===== src/rtl/fir_scheduler.sv =====
// fir_scheduler -- sequences a FIR filter: start/compute/done handshakes,
// plus a coefficient-load window fed from a small write FIFO.
//
// Optional feature macro: FIR_SCHED_WATCHDOG_EN
//   defined   : COMPUTE is bounded by TIMEOUT_CYCLES; on expiry timeoutOut
//               sets (sticky) and the FSM returns to IDLE without doneOut.
//   undefined : no counter, timeoutOut tied 0, COMPUTE waits for firDoneIn.
//
// Ports
//   clkIn, resetIn  : clock (rising edge), async active-high reset
//   startReqIn      : pulse, sample packet received (start request)
//   loadModeIn      : level, coefficient load window requested
//   coefWrReqIn     : pulse, push coefDataIn into the coefficient FIFO
//   coefDataIn      : coefficient word (SAMPLES_NUM*IN_SAMPLE_WIDTH bits)
//   firDoneIn       : pulse from filter, computation finished
//   firStartOut     : pulse, start filter
//   firLoadOut      : level, filter in coefficient-load mode
//   firWriteOut     : pulse, coefficient write strobe
//   firCoefOut      : coefficient word, valid with firWriteOut
//   doneOut         : pulse, result ready
//   coefFullOut     : coefficient FIFO full
//   dropCountOut    : saturating count of rejected start requests
//   timeoutOut      : sticky watchdog flag
module fir_scheduler #(
  parameter int SAMPLES_NUM     = 8,
  parameter int IN_SAMPLE_WIDTH = 16,
  parameter int COEF_FIFO_DEPTH = 4,
  parameter int TIMEOUT_CYCLES  = 1024
) (
  input  logic                                   clkIn,
  input  logic                                   resetIn,
  input  logic                                   startReqIn,
  input  logic                                   loadModeIn,
  input  logic                                   coefWrReqIn,
  input  logic [SAMPLES_NUM*IN_SAMPLE_WIDTH-1:0] coefDataIn,
  input  logic                                   firDoneIn,
  output logic                                   firStartOut,
  output logic                                   firLoadOut,
  output logic                                   firWriteOut,
  output logic [SAMPLES_NUM*IN_SAMPLE_WIDTH-1:0] firCoefOut,
  output logic                                   doneOut,
  output logic                                   coefFullOut,
  output logic [7:0]                             dropCountOut,
  output logic                                   timeoutOut
);

  localparam int CW = SAMPLES_NUM * IN_SAMPLE_WIDTH;
  localparam int AW = $clog2(COEF_FIFO_DEPTH);
  localparam logic [AW:0] FULL_CNT = (AW+1)'(COEF_FIFO_DEPTH);
  localparam logic [AW:0] CNT_ONE  = (AW+1)'(1);

  typedef enum logic [2:0] {
    IDLE    = 3'd0,
    START   = 3'd1,
    COMPUTE = 3'd2,
    DONE    = 3'd3,
    COEF_WR = 3'd4
  } state_t;

  state_t state, state_n;
  logic   load_n;
  logic   pending;
  logic   accept, reject, enter_start;
  logic   wd_expire;

  // ---------------------------------------------------------------
  // Coefficient FIFO. Depth is a power of two, so the pointers wrap
  // by natural overflow; count is one bit wider to represent "full".
  // ---------------------------------------------------------------
  logic [CW-1:0] mem [COEF_FIFO_DEPTH];
  logic [AW-1:0] wr_ptr, rd_ptr;
  logic [AW:0]   count;
  logic          push, pop, fifo_empty;

  assign coefFullOut = (count == FULL_CNT);
  assign fifo_empty  = (count == '0);
  assign push        = coefWrReqIn && !coefFullOut;
  // COEF_WR is only entered with a non-empty FIFO, so pop never underflows.
  assign pop         = (state == COEF_WR);

  always_ff @(posedge clkIn or posedge resetIn) begin
    if (resetIn) begin
      wr_ptr <= '0;
      rd_ptr <= '0;
      count  <= '0;
    end else begin
      if (push) wr_ptr <= wr_ptr + 1'b1;
      if (pop)  rd_ptr <= rd_ptr + 1'b1;
      case ({push, pop})
        2'b10:   count <= count + CNT_ONE;
        2'b01:   count <= count - CNT_ONE;
        default: count <= count;
      endcase
    end
  end

  // Storage needs no reset: emptiness is carried by the pointers/count.
  always_ff @(posedge clkIn) begin
    if (push) mem[wr_ptr] <= coefDataIn;
  end

  // ---------------------------------------------------------------
  // Start request admission. The "FSM busy while pending" rejection
  // case is a subset of "pending already set", so pending alone covers it.
  // ---------------------------------------------------------------
  assign accept      = startReqIn && !pending && !firLoadOut;
  assign reject      = startReqIn && !accept;
  assign enter_start = (state == IDLE) && (state_n == START);

  always_ff @(posedge clkIn or posedge resetIn) begin
    if (resetIn) begin
      pending <= 1'b0;
    end else if (enter_start) begin
      // An accepted request that starts immediately is consumed here too.
      pending <= 1'b0;
    end else if (accept) begin
      pending <= 1'b1;
    end
  end

  always_ff @(posedge clkIn or posedge resetIn) begin
    if (resetIn)
      dropCountOut <= 8'd0;
    else if (reject && dropCountOut != 8'hFF)
      dropCountOut <= dropCountOut + 8'd1;
  end

  // ---------------------------------------------------------------
  // Watchdog
  // ---------------------------------------------------------------
`ifdef FIR_SCHED_WATCHDOG_EN
  localparam int WDW = $clog2(TIMEOUT_CYCLES + 1);
  localparam logic [WDW-1:0] WD_LAST = WDW'(TIMEOUT_CYCLES - 1);
  logic [WDW-1:0] wd_cnt;

  // wd_cnt holds (COMPUTE cycles elapsed - 1); it is cleared in every other
  // state, so each computation starts from zero.
  assign wd_expire = (state == COMPUTE) && (wd_cnt == WD_LAST) && !firDoneIn;

  always_ff @(posedge clkIn or posedge resetIn) begin
    if (resetIn) begin
      wd_cnt     <= '0;
      timeoutOut <= 1'b0;
    end else begin
      if (state == COMPUTE) wd_cnt <= wd_cnt + 1'b1;
      else                  wd_cnt <= '0;
      if (wd_expire) timeoutOut <= 1'b1;
    end
  end
`else
  assign wd_expire  = 1'b0;
  assign timeoutOut = 1'b0;
`endif

  // ---------------------------------------------------------------
  // Main FSM. firLoadOut is updated only from IDLE so a load request
  // never disturbs a computation in flight.
  // ---------------------------------------------------------------
  always_ff @(posedge clkIn or posedge resetIn) begin
    if (resetIn) begin
      state      <= IDLE;
      firLoadOut <= 1'b0;
    end else begin
      state      <= state_n;
      firLoadOut <= load_n;
    end
  end

  always_comb begin
    state_n = state;
    load_n  = firLoadOut;
    case (state)
      IDLE: begin
        if (firLoadOut) begin
          if (!fifo_empty)
            state_n = COEF_WR;
          // Leave load mode only when nothing is queued or arriving.
          else if (!loadModeIn && !coefWrReqIn)
            load_n = 1'b0;
        end else if (pending || accept) begin
          // A waiting start is served before opening a load window.
          state_n = START;
        end else if (loadModeIn) begin
          load_n = 1'b1;
        end
      end
      START:   state_n = COMPUTE;
      COMPUTE: begin
        if (firDoneIn)      state_n = DONE;
        else if (wd_expire) state_n = IDLE;
      end
      DONE:    state_n = IDLE;
      // Returning through IDLE spaces writes at least 2 cycles apart.
      COEF_WR: state_n = IDLE;
      default: state_n = IDLE;
    endcase
  end

  assign firStartOut = (state == START);
  assign doneOut     = (state == DONE);
  assign firWriteOut = (state == COEF_WR);
  assign firCoefOut  = firWriteOut ? mem[rd_ptr] : '0;

endmodule


===== config.mk =====
export PLATFORM = ihp-sg13g2
export DESIGN_NAME = fir_scheduler
export DESIGN_NICKNAME = d
export VERILOG_FILES = /design/src/rtl/fir_scheduler.sv
export SDC_FILE = /design/constraint.sdc
export NUM_CORES = 1
export LEC_CHECK = 0
export ABC_AREA = 1
export BUFFER_PORTS_ARGS = -buffer_cell sg13g2_buf_2
export CAP_MARGIN = 20
export CELL_PAD_IN_SITES_DETAIL_PLACEMENT = 1
export CELL_PAD_IN_SITES_GLOBAL_PLACEMENT = 2
export CORE_MARGIN = 20
export CORE_UTILIZATION = 30
export CTS_CLUSTER_SIZE = 6
export DETAILED_ROUTE_END_ITERATION = 8
export HOLD_SLACK_MARGIN = 0.06
export PLACE_DENSITY_LB_ADDON = 0.15
export SETUP_SLACK_MARGIN = 0.4
export SYNTH_ARGS = -nofsm -noshare
export SYNTH_HDL_FRONTEND = slang
export SYNTH_SLANG_ARGS = --single-unit

===== constraint.sdc =====
create_clock -name clkIn -period 1.3 [get_ports clkIn]
set_input_delay 0.26 -clock clkIn [delete_from_list [all_inputs] [get_ports clkIn]]
set_output_delay 0.26 -clock clkIn [all_outputs]
set_load 0.05 [all_outputs]

==> results of run 1 <==
[worst reg2reg max path, stage by stage, from the launching register on]
cell	delay, ns
dfrbpq_2	0.19
inv_4	0.03
buf_1	0.08
buf_8	0.08
nand2_2	0.04
buf_1	0.06
buf_1	0.07
buf_1	0.07
buf_1	0.07
buf_1	0.07
buf_1	0.07
buf_1	0.07
buf_1	0.07
buf_1	0.07
buf_1	0.08
buf_1	0.07
o21ai_1	0.09
[cell usage in the layout, fill, tap and decap left out, types with 6 or more instances in the layout]
cell type / synthesis / layout
inv_1: 272 / 268
nor2_1: 10 / 9
dfrbpq_1: 532 / 526
a21oi_2: 0 / 185
nand2_2: 174 / 245
buf_1: 41 / 112
buf_16: 44 / 429
buf_8: 62 / 259
buf_4: 31 / 21
a21oi_1: 259 / 74
nand2b_1: 258 / 255
nand3_1: 135 / 135
xnor2_1: 10 / 10
buf_2: 44 / 179
nand2_1: 361 / 290
dfrbpq_2: 0 / 6
tiehi: 1 / 512
o21ai_1: 647 / 647
[cell type report]
class	instances	area, um2
Clock buffer	113	5126
Timing Repair Buffer	891	23250
Inverter	274	1539
Tie cell	513	3723
Sequential cell	532	26070
Multi-Input combinational cell	1869	17980
Clock inverter	1	7.258
Fill cell	10194	83860
[registers in the layout (all words and copies together) (netlist names)]
| name | cells |
|---|---|
| mem | 512 |
| pending | 1 |
| firLoadOut | 1 |
| state | 3 |
| count | 3 |
| rd_ptr | 2 |
| dropCountOut | 8 |
| wr_ptr | 2 |
[worst paths after layout]
path | start | endpoint | slack, ns | depth (start not counted)
worst max-delay path | rd_ptr[0] | firCoefOut[10] | -0.32 | 9
worst min-delay path | coefDataIn[8] | mem[2][8] | 0.16 | 3
worst max register to register | state[2] | state[1] | -0.10 | 16
worst min register to register | mem[0][55] | mem[0][55] | 0.28 | 2
max in group asynchronous | resetIn | dropCountOut[5] | 0.75 | 3
min in group asynchronous | resetIn | state[0] | 0.30 | 2
[cells in the mapped netlist]
master | count | area share
nand3_1 | 135 | 0.025
nor3_2 | 1 | 0.00033
nand4_1 | 1 | 0.00022
nand2b_1 | 258 | 0.048
nand3b_1 | 1 | 0.00026
tiehi | 1 | 0.00015
buf_2 | 44 | 0.0082
buf_16 | 44 | 0.041
xnor2_1 | 10 | 0.0030
nand2_1 | 361 | 0.054
a21oi_1 | 259 | 0.048
nor3_1 | 3 | 0.00056
o21ai_1 | 647 | 0.12
buf_8 | 62 | 0.030
nand2_2 | 174 | 0.039
a21o_1 | 1 | 0.00026
inv_1 | 272 | 0.030
nor2_2 | 3 | 0.00067
tielo | 1 | 0.00015
xor2_1 | 1 | 0.00030
buf_4 | 31 | 0.0092
buf_1 | 41 | 0.0061
and2_1 | 1 | 0.00019
nor2b_1 | 3 | 0.00056
inv_2 | 2 | 0.00030
nor2_1 | 10 | 0.0015
dfrbpq_1 | 532 | 0.53
[metrics by stage]
| step | utilization | total power [mW] | hold slack, ns | area [um2] | TNS (ns) |
|---|---|---|---|---|---|
| after floorplan | - | 55.82 | 0.2599 | 53440 | 0 |
| after global placement | 0.3523 | 64.75 | 0.2740 | 56910 | -11.54 |
| after detailed placement | 0.3523 | 65.45 | 0.2746 | 56920 | -22.44 |
| after CTS | 0.4542 | 97.61 | 0.06646 | 73380 | -45.65 |
| after global routing | 0.4809 | 106.9 | 0.08394 | 77690 | -68.51 |
| final | 0.4809 | 102.1 | 0.1551 | 77690 | -34.10 |
[where the power goes]
group | total (mW) | internal [mW] | switching, mW
Sequential | 35.3 | 32.5 | 2.79
Combinational | 48.4 | 27.3 | 21.1
Clock | 18.4 | 12.6 | 5.81
[per-layer routing]
metal | vias to the layer above | global-route usage | share of wire
Metal2 | 9950 | 0.1875 | 0.56
Metal5 | - | 0 | 0.00012
Metal4 | 2 | 0.0002123 | 0.0063
Metal1 | 12027 | - | -
Metal3 | 102 | 0.1252 | 0.44
[timing repair]
action / 4_1_cts / 5_1_grt
cloned: 0 / 0
endpoints found under the setup margin: 666 / 670
endpoints found under the hold margin: 5 / 0
setup buffers: 105 / 65
hold buffers: 4 / 0
pin swaps: 124 / 151
resized for setup: 991 / 338
[kinds of logic after synthesis]
kind of cell / Yosys count
buffers and inverters: 496
xor gates and xnor gates: 11
and+or+nand+nor: 951
DFF: 532
other: 2
AOI/OAI and AO/OA: 907
==> results.yml, run 1 <==
cts:
  ctsLongestPathBuffers: 3
  htree_levels: 4
  cts_tree: "done"
  numCtsBuffers: 106
  cts_root_buffer: "buf_16"
  clk_latency_ns: 0.35
  cts.sinks: 532
  clk_pin_slew_ns: 0.02
detailed_routing:
  drt_wl_total_um: 119000
  metal3_length_um: 52160
  dr_wl_metal4_um: 747
  ant_nets: 0
  vias_per_cell: 5.266
  num_vias: 22081
  drc: 0
  metal2_length_um: 66100
  wl_per_cell_um: 28.39
  first_pass_iters: 4
  drtIter0Drc: 777
critical_path:
  end_kind: "output pin"
  start_kind: "register"
  worstPathRequired_ns: 1.04
  crit_type: "register to output pin"
  cp_top_family: "buffers and inverters"
  crit_chain: "buf_8, buf_16, buf_16, buf_16, buf_16, nand2b_1, nand3_1, a21oi_2, buf_8"
  critPathArrivalTime_ns: 1.36
  cp_num_buf_inv: 6
  critPathMaxStageDelay_ns: 0.22
  path_common_cell: "buf_16"
  cp_slowest_cell: "dfrbpq_2"
  critPathMaxFanout: 8
synthesis:
  yosysWarnings: 1
  synth-seq-cells: 532
  yosysSeqAreaShare: 0.5334
  synth_xor_area_frac: 0.003268
  syn_inst: 2899
  avgSynthCellArea_um2: 16.85
  synth_comb_area_leader: "simple AND/OR/NAND/NOR gates"
  yosys.area_share.simple: 0.1696
  synth_mux_area_frac: 0
  synth_compound_area_frac: 0.1685
  ys_types: 27
  synthesis.area_mm2: 0.04886
power_and_ir_drop:
  p_leak_nw: 5763
  ir_worst_vdd_mv: 25.00
  powerDensity_mw_per_mm2: 1314
cells_and_area:
  final_layout_size_suffix_gt1_frac: 0.3198
  final_cells: 4193
  n_antenna_cell: 0
  design.final.nets: 4321
  syn2layout_area_growth_pct: 59.02
die:
  well_tap_count: 0
  rows: 106
  dieArea_mm2: 0.1967
  core_area_mm2: 0.1616
  pin_count: 276
  die_height_um: 443.6
  die_w_um: 443.6
  start_util: 0.3024
sta:
  drv_slew: 0
  setup_viol: 129
  drv_fanout: 1
  timing.slew.headroom: 0.9072
  period_needed_ns: 1.619
  layout_setup_ws_ns: -0.3193
  fmax_ghz: 0.6176
  skew_ns: 0.01053
  worst_pin_slew_ns: 0.2326
  rsz0062_at_grt: "true"
  min_period_over_period: 1.246
  hold_viol: 0
placement:
  pre_cts_ws_ns: -0.2633
  placed_cells: 3905
  place_hpwl_um: 88520
  portBuffers: 274
  gp_congestion: 0.5040
outcome:
  failed_checks: "max-fanout violations, negative setup slack"
  status: "finished with violations"
grt:
  grt_pass1_wl_um: 177700
  grt_util_all_layers: 0.07676
  grt_max_degree: 17
  grt_pass1_vias: 24439
  grt_antenna_before_repair: 1
  grt_overflow: 0
run:
  max_cap_viol_count: 0
min_path:
  hp-class: "primary input to register"
No activity file was read; power rests on OpenSTA's default activity.
==> run 2: changes to the inputs <==
==> constraint.sdc (replaced) <==
create_clock -name clkIn -period 1.3 [get_ports clkIn]
set_input_delay 0.325 -clock clkIn [delete_from_list [all_inputs] [get_ports clkIn]]
set_output_delay 0.325 -clock clkIn [all_outputs]
set_load 0.05 [all_outputs]
==> run 2 against run 1 <==
The flow still finishes with violations (max-fanout violations, negative setup slack). Clock skew down 0.0010 ns. Sequential share of layout area rose by 3.0 points. Worst hold slack better by 0.018 ns. Global-route usage decreased by 0.33 points. Sequential power barely moved. Critical endpoint is now firCoefOut[119]. Largest cell class unchanged.
==> results.yml, run 2 (synthesis gave the netlist of run 1 again) <==
cells_and_area:
  final_layout_size_suffix_gt1_frac: 0.3002
  n_antenna_cell: 0
  largest-register: "mem"
  fin_util: 0.4418
  final_common_cell: "o21ai_1"
  layout_common_cells: "o21ai_1 (647), dfrbpq_1 (524), tiehi (512)"
  largest_reg_flops: 512
  design.final.nets: 4219
  syn2layout_area_growth_pct: 46.08
  reg.largest.list: "mem x512, dropCountOut x8"
grt:
  grt_max_degree: 17
  grt_util_all_layers: 0.07344
  grt_pass1_wl_um: 170700
  grt_pass1_vias: 23941
  grt_antenna_before_repair: 0
  grt_overflow: 0
detailed_routing:
  metal2_length_um: 64140
  wl_per_cell_um: 27.79
  metal3_length_um: 49150
  drc: 0
  drtIter0Drc: 674
  num_vias: 21641
  ant_nets: 0
  first_pass_iters: 4
  drt_wl_total_um: 114000
  dr_wl_metal4_um: 654
  vias_per_cell: 5.278
sta:
  worst_pin_slew_ns: 0.2699
  drv_slew: 0
  setup_viol: 129
  layout_setup_ws_ns: -0.3470
  whs_ns: 0.1735
  timing.slew.headroom: 0.8923
  drv_fanout: 1
  skew_ns: 0.009500
  hold_viol: 0
  rsz0062_at_grt: "true"
  fmax_ghz: 0.6072
  min_period_over_period: 1.267
  period_needed_ns: 1.647
critical_path:
  critPathMaxFanout: 8
  endpoint: "firCoefOut[119]"
  end_kind: "output pin"
  crit_start: "rd_ptr[0]"
  start_kind: "register"
  worstPathRequired_ns: 0.98
  critPathArrivalTime_ns: 1.32
  reg2reg_to: "mem[3][22]"
  crit_type: "register to output pin"
  worstRegToRegCells: 11
  reg2reg_from: "count[0]"
  rrSetupSlack_ns: 0.01
placement:
  pre_cts_ws_ns: -0.2082
  portBuffers: 274
  gp_congestion: 0.4968
  place_hpwl_um: 86750
die:
  pin_count: 276
  dieArea_mm2: 0.1967
  die_w_um: 443.6
  start_util: 0.3024
  well_tap_count: 0
  rows: 106
  die_height_um: 443.6
  core_area_mm2: 0.1616
cts:
  cts_tree: "done"
  clk_pin_slew_ns: 0.02
  numCtsBuffers: 106
  cts.sinks: 532
  cts_root_buffer: "buf_16"
  htree_levels: 4
  cts-hold-fix-buffers: 0
  ctsLongestPathBuffers: 3
  clk_latency_ns: 0.34
outcome:
  status: "finished with violations"
  failed_checks: "max-fanout violations, negative setup slack"
run:
  max_cap_viol_count: 0
power_and_ir_drop:
  p_leak_nw: 6003
  p_total_mw: 95.50
  powerDensity_mw_per_mm2: 1338
  ir_worst_vdd_mv: 37.71
min_path:
  hp-start: "firDoneIn"
  hp-class: "primary input to register"
[run 2: worst min path at each step]
stage          depth (start not counted)  slack [ns]    endpoint
5_1_grt                                3        0.11    state[0]
4_1_cts                                3        0.09    state[0]
3_5_place_dp                           2        0.28  mem[0][46]
6_report                               3        0.17    state[0]
2_1_floorplan                          1        0.26   wr_ptr[0]
3_3_place_gp                           2        0.27  mem[0][34]
[run 2: layout make-up]
class                   count  area, um2
clock buffers             122       5191
clock inverters             1      7.258
fillers                 10578      90180
inverters                 274       1537
multi-input cells        1869      17920
flip-flops and latches    532      26080
tie cells                 513       3723
repair buffers            789      16910
[run 2: critical path, cell delays in order, from the launching register on]
cell	delay [ns]
dfrbpq_2	0.21
buf_4	0.15
buf_4	0.13
buf_8	0.09
buf_8	0.08
nand2b_1	0.06
nand3_1	0.06
a21oi_2	0.08
buf_8	0.11
[run 2: repair_timing]
action | CTS | global route
endpoints found under the setup margin | 665 | 668
pin swaps | 90 | 108
setup buffers | 36 | 45
gates resized for setup | 574 | 303
[run 2: power by group]
group / switching [mW] / internal (mW)
combinational: 19.9 / 21.9
clock: 5.82 / 12.7
sequential: 2.70 / 32.5
total: 28.4 / 67.1
[run 2: metrics by stage]
stage	area, um2	std cells	TNS [ns]
floorplan	53680	3410	-0.8621
global placement	57070	3893	-21.47
detailed placement	57090	3896	-25.54
CTS	67710	4055	-54.75
global route	71370	4100	-78.98
finish	71370	4100	-38.00
[run 2: layer usage]
metal	part of all wire	up-vias	track usage
Metal2	0.56	9747	0.1809
Metal4	0.0057	0	0.0002972
Metal1	-	11804	-
Metal5	0	-	0
Metal3	0.43	90	0.1184
==> run 3: changes to the inputs <==
- PLACE_DENSITY_LB_ADDON: 0.15 -> 0.1
==> run 3 against run 2 <==
Critical path type unchanged. Core utilization grew 0.41 points. Combinational power is essentially flat. Maximum frequency shrank 3.2%. Wire length grew 1.9%. Largest power group unchanged. The run still ends with max-fanout violations, negative setup slack unresolved.
==> results.yml, run 3 (synthesis gave the netlist of run 1 again) <==
cells_and_area:
  final_cells: 4136
  largest_reg_flops: 512
  n_antenna_cell: 0
  final_layout_size_suffix_gt1_frac: 0.3025
  reg.largest.list: "mem x512, dropCountOut x8"
  syn2layout_area_growth_pct: 47.45
  final_common_cell: "o21ai_1"
  design.final.nets: 4260
  largest-register: "mem"
  layout_common_cells: "o21ai_1 (647), dfrbpq_1 (524), tiehi (512)"
sta:
  rsz0062_at_grt: "true"
  setup_viol: 129
  drv_slew: 0
  layout_setup_ws_ns: -0.4022
  min_period_over_period: 1.309
  final.setup.tns_ns: -45.77
  drv_fanout: 1
  hold_viol: 0
  skew_ns: 0.009780
  worst_pin_slew_ns: 0.2454
  period_needed_ns: 1.702
  timing.slew.headroom: 0.9021
  fmax_ghz: 0.5875
min_path:
  hp-start: "loadModeIn"
  hp-class: "primary input to register"
cts:
  clk_latency_ns: 0.35
  ctsLongestPathBuffers: 3
  numCtsBuffers: 106
  cts_tree: "done"
  cts_root_buffer: "buf_16"
  clk_pin_slew_ns: 0.02
  htree_levels: 4
  cts.sinks: 532
  cts-hold-fix-buffers: 0
detailed_routing:
  drt_wl_total_um: 116100
  drc: 0
  metal3_length_um: 51340
  drtIter0Drc: 641
  num_vias: 21726
  wl_per_cell_um: 28.08
  dr_wl_metal4_um: 376
  metal2_length_um: 64400
  ant_nets: 0
  first_pass_iters: 4
  vias_per_cell: 5.253
grt:
  grt_antenna_before_repair: 0
  grt_max_degree: 17
  grt_util_all_layers: 0.07489
  grt_util_metal2: 0.1801
  grt_overflow: 0
  use_metal4: 0
  globalRoutemetal3Util: 0.1246
  grt-busiest-layer: "Metal2"
  grt_pass1_wl_um: 173700
  grt_pass1_vias: 24126
critical_path:
  cp_top_family: "buffers and inverters"
  cp_num_buf_inv: 11
  crit_start: "state[2]"
  crit_chain: "inv_4, nor3_2, buf_1, buf_1, buf_2, buf_1, buf_1, buf_1, buf_1, buf_1, buf_2, buf_8"
  critPathMaxStageDelay_ns: 0.19
  critPathMaxFanout: 2
  end_kind: "output pin"
  critPathArrivalTime_ns: 1.38
  crit_type: "register to output pin"
  path_common_cell: "buf_1"
  reg2reg_from: "state[2]"
  start_kind: "register"
  worstPathRequired_ns: 0.98
  cp_slowest_cell: "dfrbpq_2"
die:
  core_area_mm2: 0.1616
  pin_count: 276
  die_w_um: 443.6
  die_height_um: 443.6
  start_util: 0.3024
  rows: 106
  dieArea_mm2: 0.1967
  well_tap_count: 0
power_and_ir_drop:
  p_sw_frac: 0.2975
  p_seq_frac: 0.370
  comb_power_share: 0.437
  powerDensity_mw_per_mm2: 1325
  ir_worst_vdd_mv: 61.93
  power_frac_clock: 0.193
  p_sw_mw: 28.40
  p_leak_nw: 5955
  p_int_mw: 67.06
placement:
  pre_cts_ws_ns: -0.3606
  gp_congestion: 0.4981
  placed_cells: 3921
  place_hpwl_um: 89050
  portBuffers: 274
outcome:
  status: "finished with violations"
  failed_checks: "max-fanout violations, negative setup slack"
run:
  max_cap_viol_count: 0
==> run 3: layout make-up <==
type,count,area [um2]
clock buffers,117,5155
clock inverters,1,7.258
fillers,10648,89520
inverters,274,1524
multi-input cells,1869,17930
flip-flops and latches,532,26080
tie cells,513,3723
repair buffers,830,17630
==> run 3: final timing paths <==
| path | end | slack [ns] | cells after the start |
|---|---|---|---|
| hold / removal | firLoadOut | 0.19 | 3 |
| setup / recovery | firWriteOut | -0.40 | 12 |
| min in group asynchronous | dropCountOut[2] | 0.29 | 2 |
| setup reg to reg | count[1] | 0.07 | 12 |
| max in group asynchronous | wr_ptr[0] | 0.76 | 3 |
| hold reg to reg | wr_ptr[0] | 0.28 | 1 |
==> run 3: through the flow <==
step	cell area (um2)	util	hold slack (ns)	total power [mW]
after floorplan	53680	-	0.2599	56.16
after CTS	66230	0.4100	0.07672	90.95
after global placement	57700	0.3572	0.2709	65.54
after detailed placement	57750	0.3574	0.2772	66.23
after global routing	72040	0.4459	0.1056	100.3
final	72040	0.4459	0.1900	95.46
==> run 3: tightest hold or removal path, cell delays in order <==
cell,delay [ns]
buf_2,0.06
nand3_1,0.04
nand3_1,0.06
==> run 3: what timing repair did <==
| action | 4_1_cts | 5_1_grt |
|---|---|---|
| pin swaps | 41 | 24 |
| endpoints found under the setup margin | 667 | 670 |
| setup buffers | 26 | 71 |
| gates resized for setup | 405 | 449 |
| cloned | 0 | 0 |
==> run 3: metal layers <==
layer,part of all wire,vias up
Metal5,0,-
Metal4,0.0032,0
Metal3,0.44,63
Metal2,0.55,9791
Metal1,-,11872
==> run 3: power groups by stage <==
stage / sequential [mW] / clock, mW / combinational [mW]
6_report: 35.3 / 18.4 / 41.7
5_1_grt: 35.9 / 19.4 / 45.0
3_5_place_dp: 35.4 / 0 / 30.8
2_1_floorplan: 34.6 / 0 / 21.6
3_3_place_gp: 35.2 / 0 / 30.3
4_1_cts: 35.3 / 18.7 / 37.0
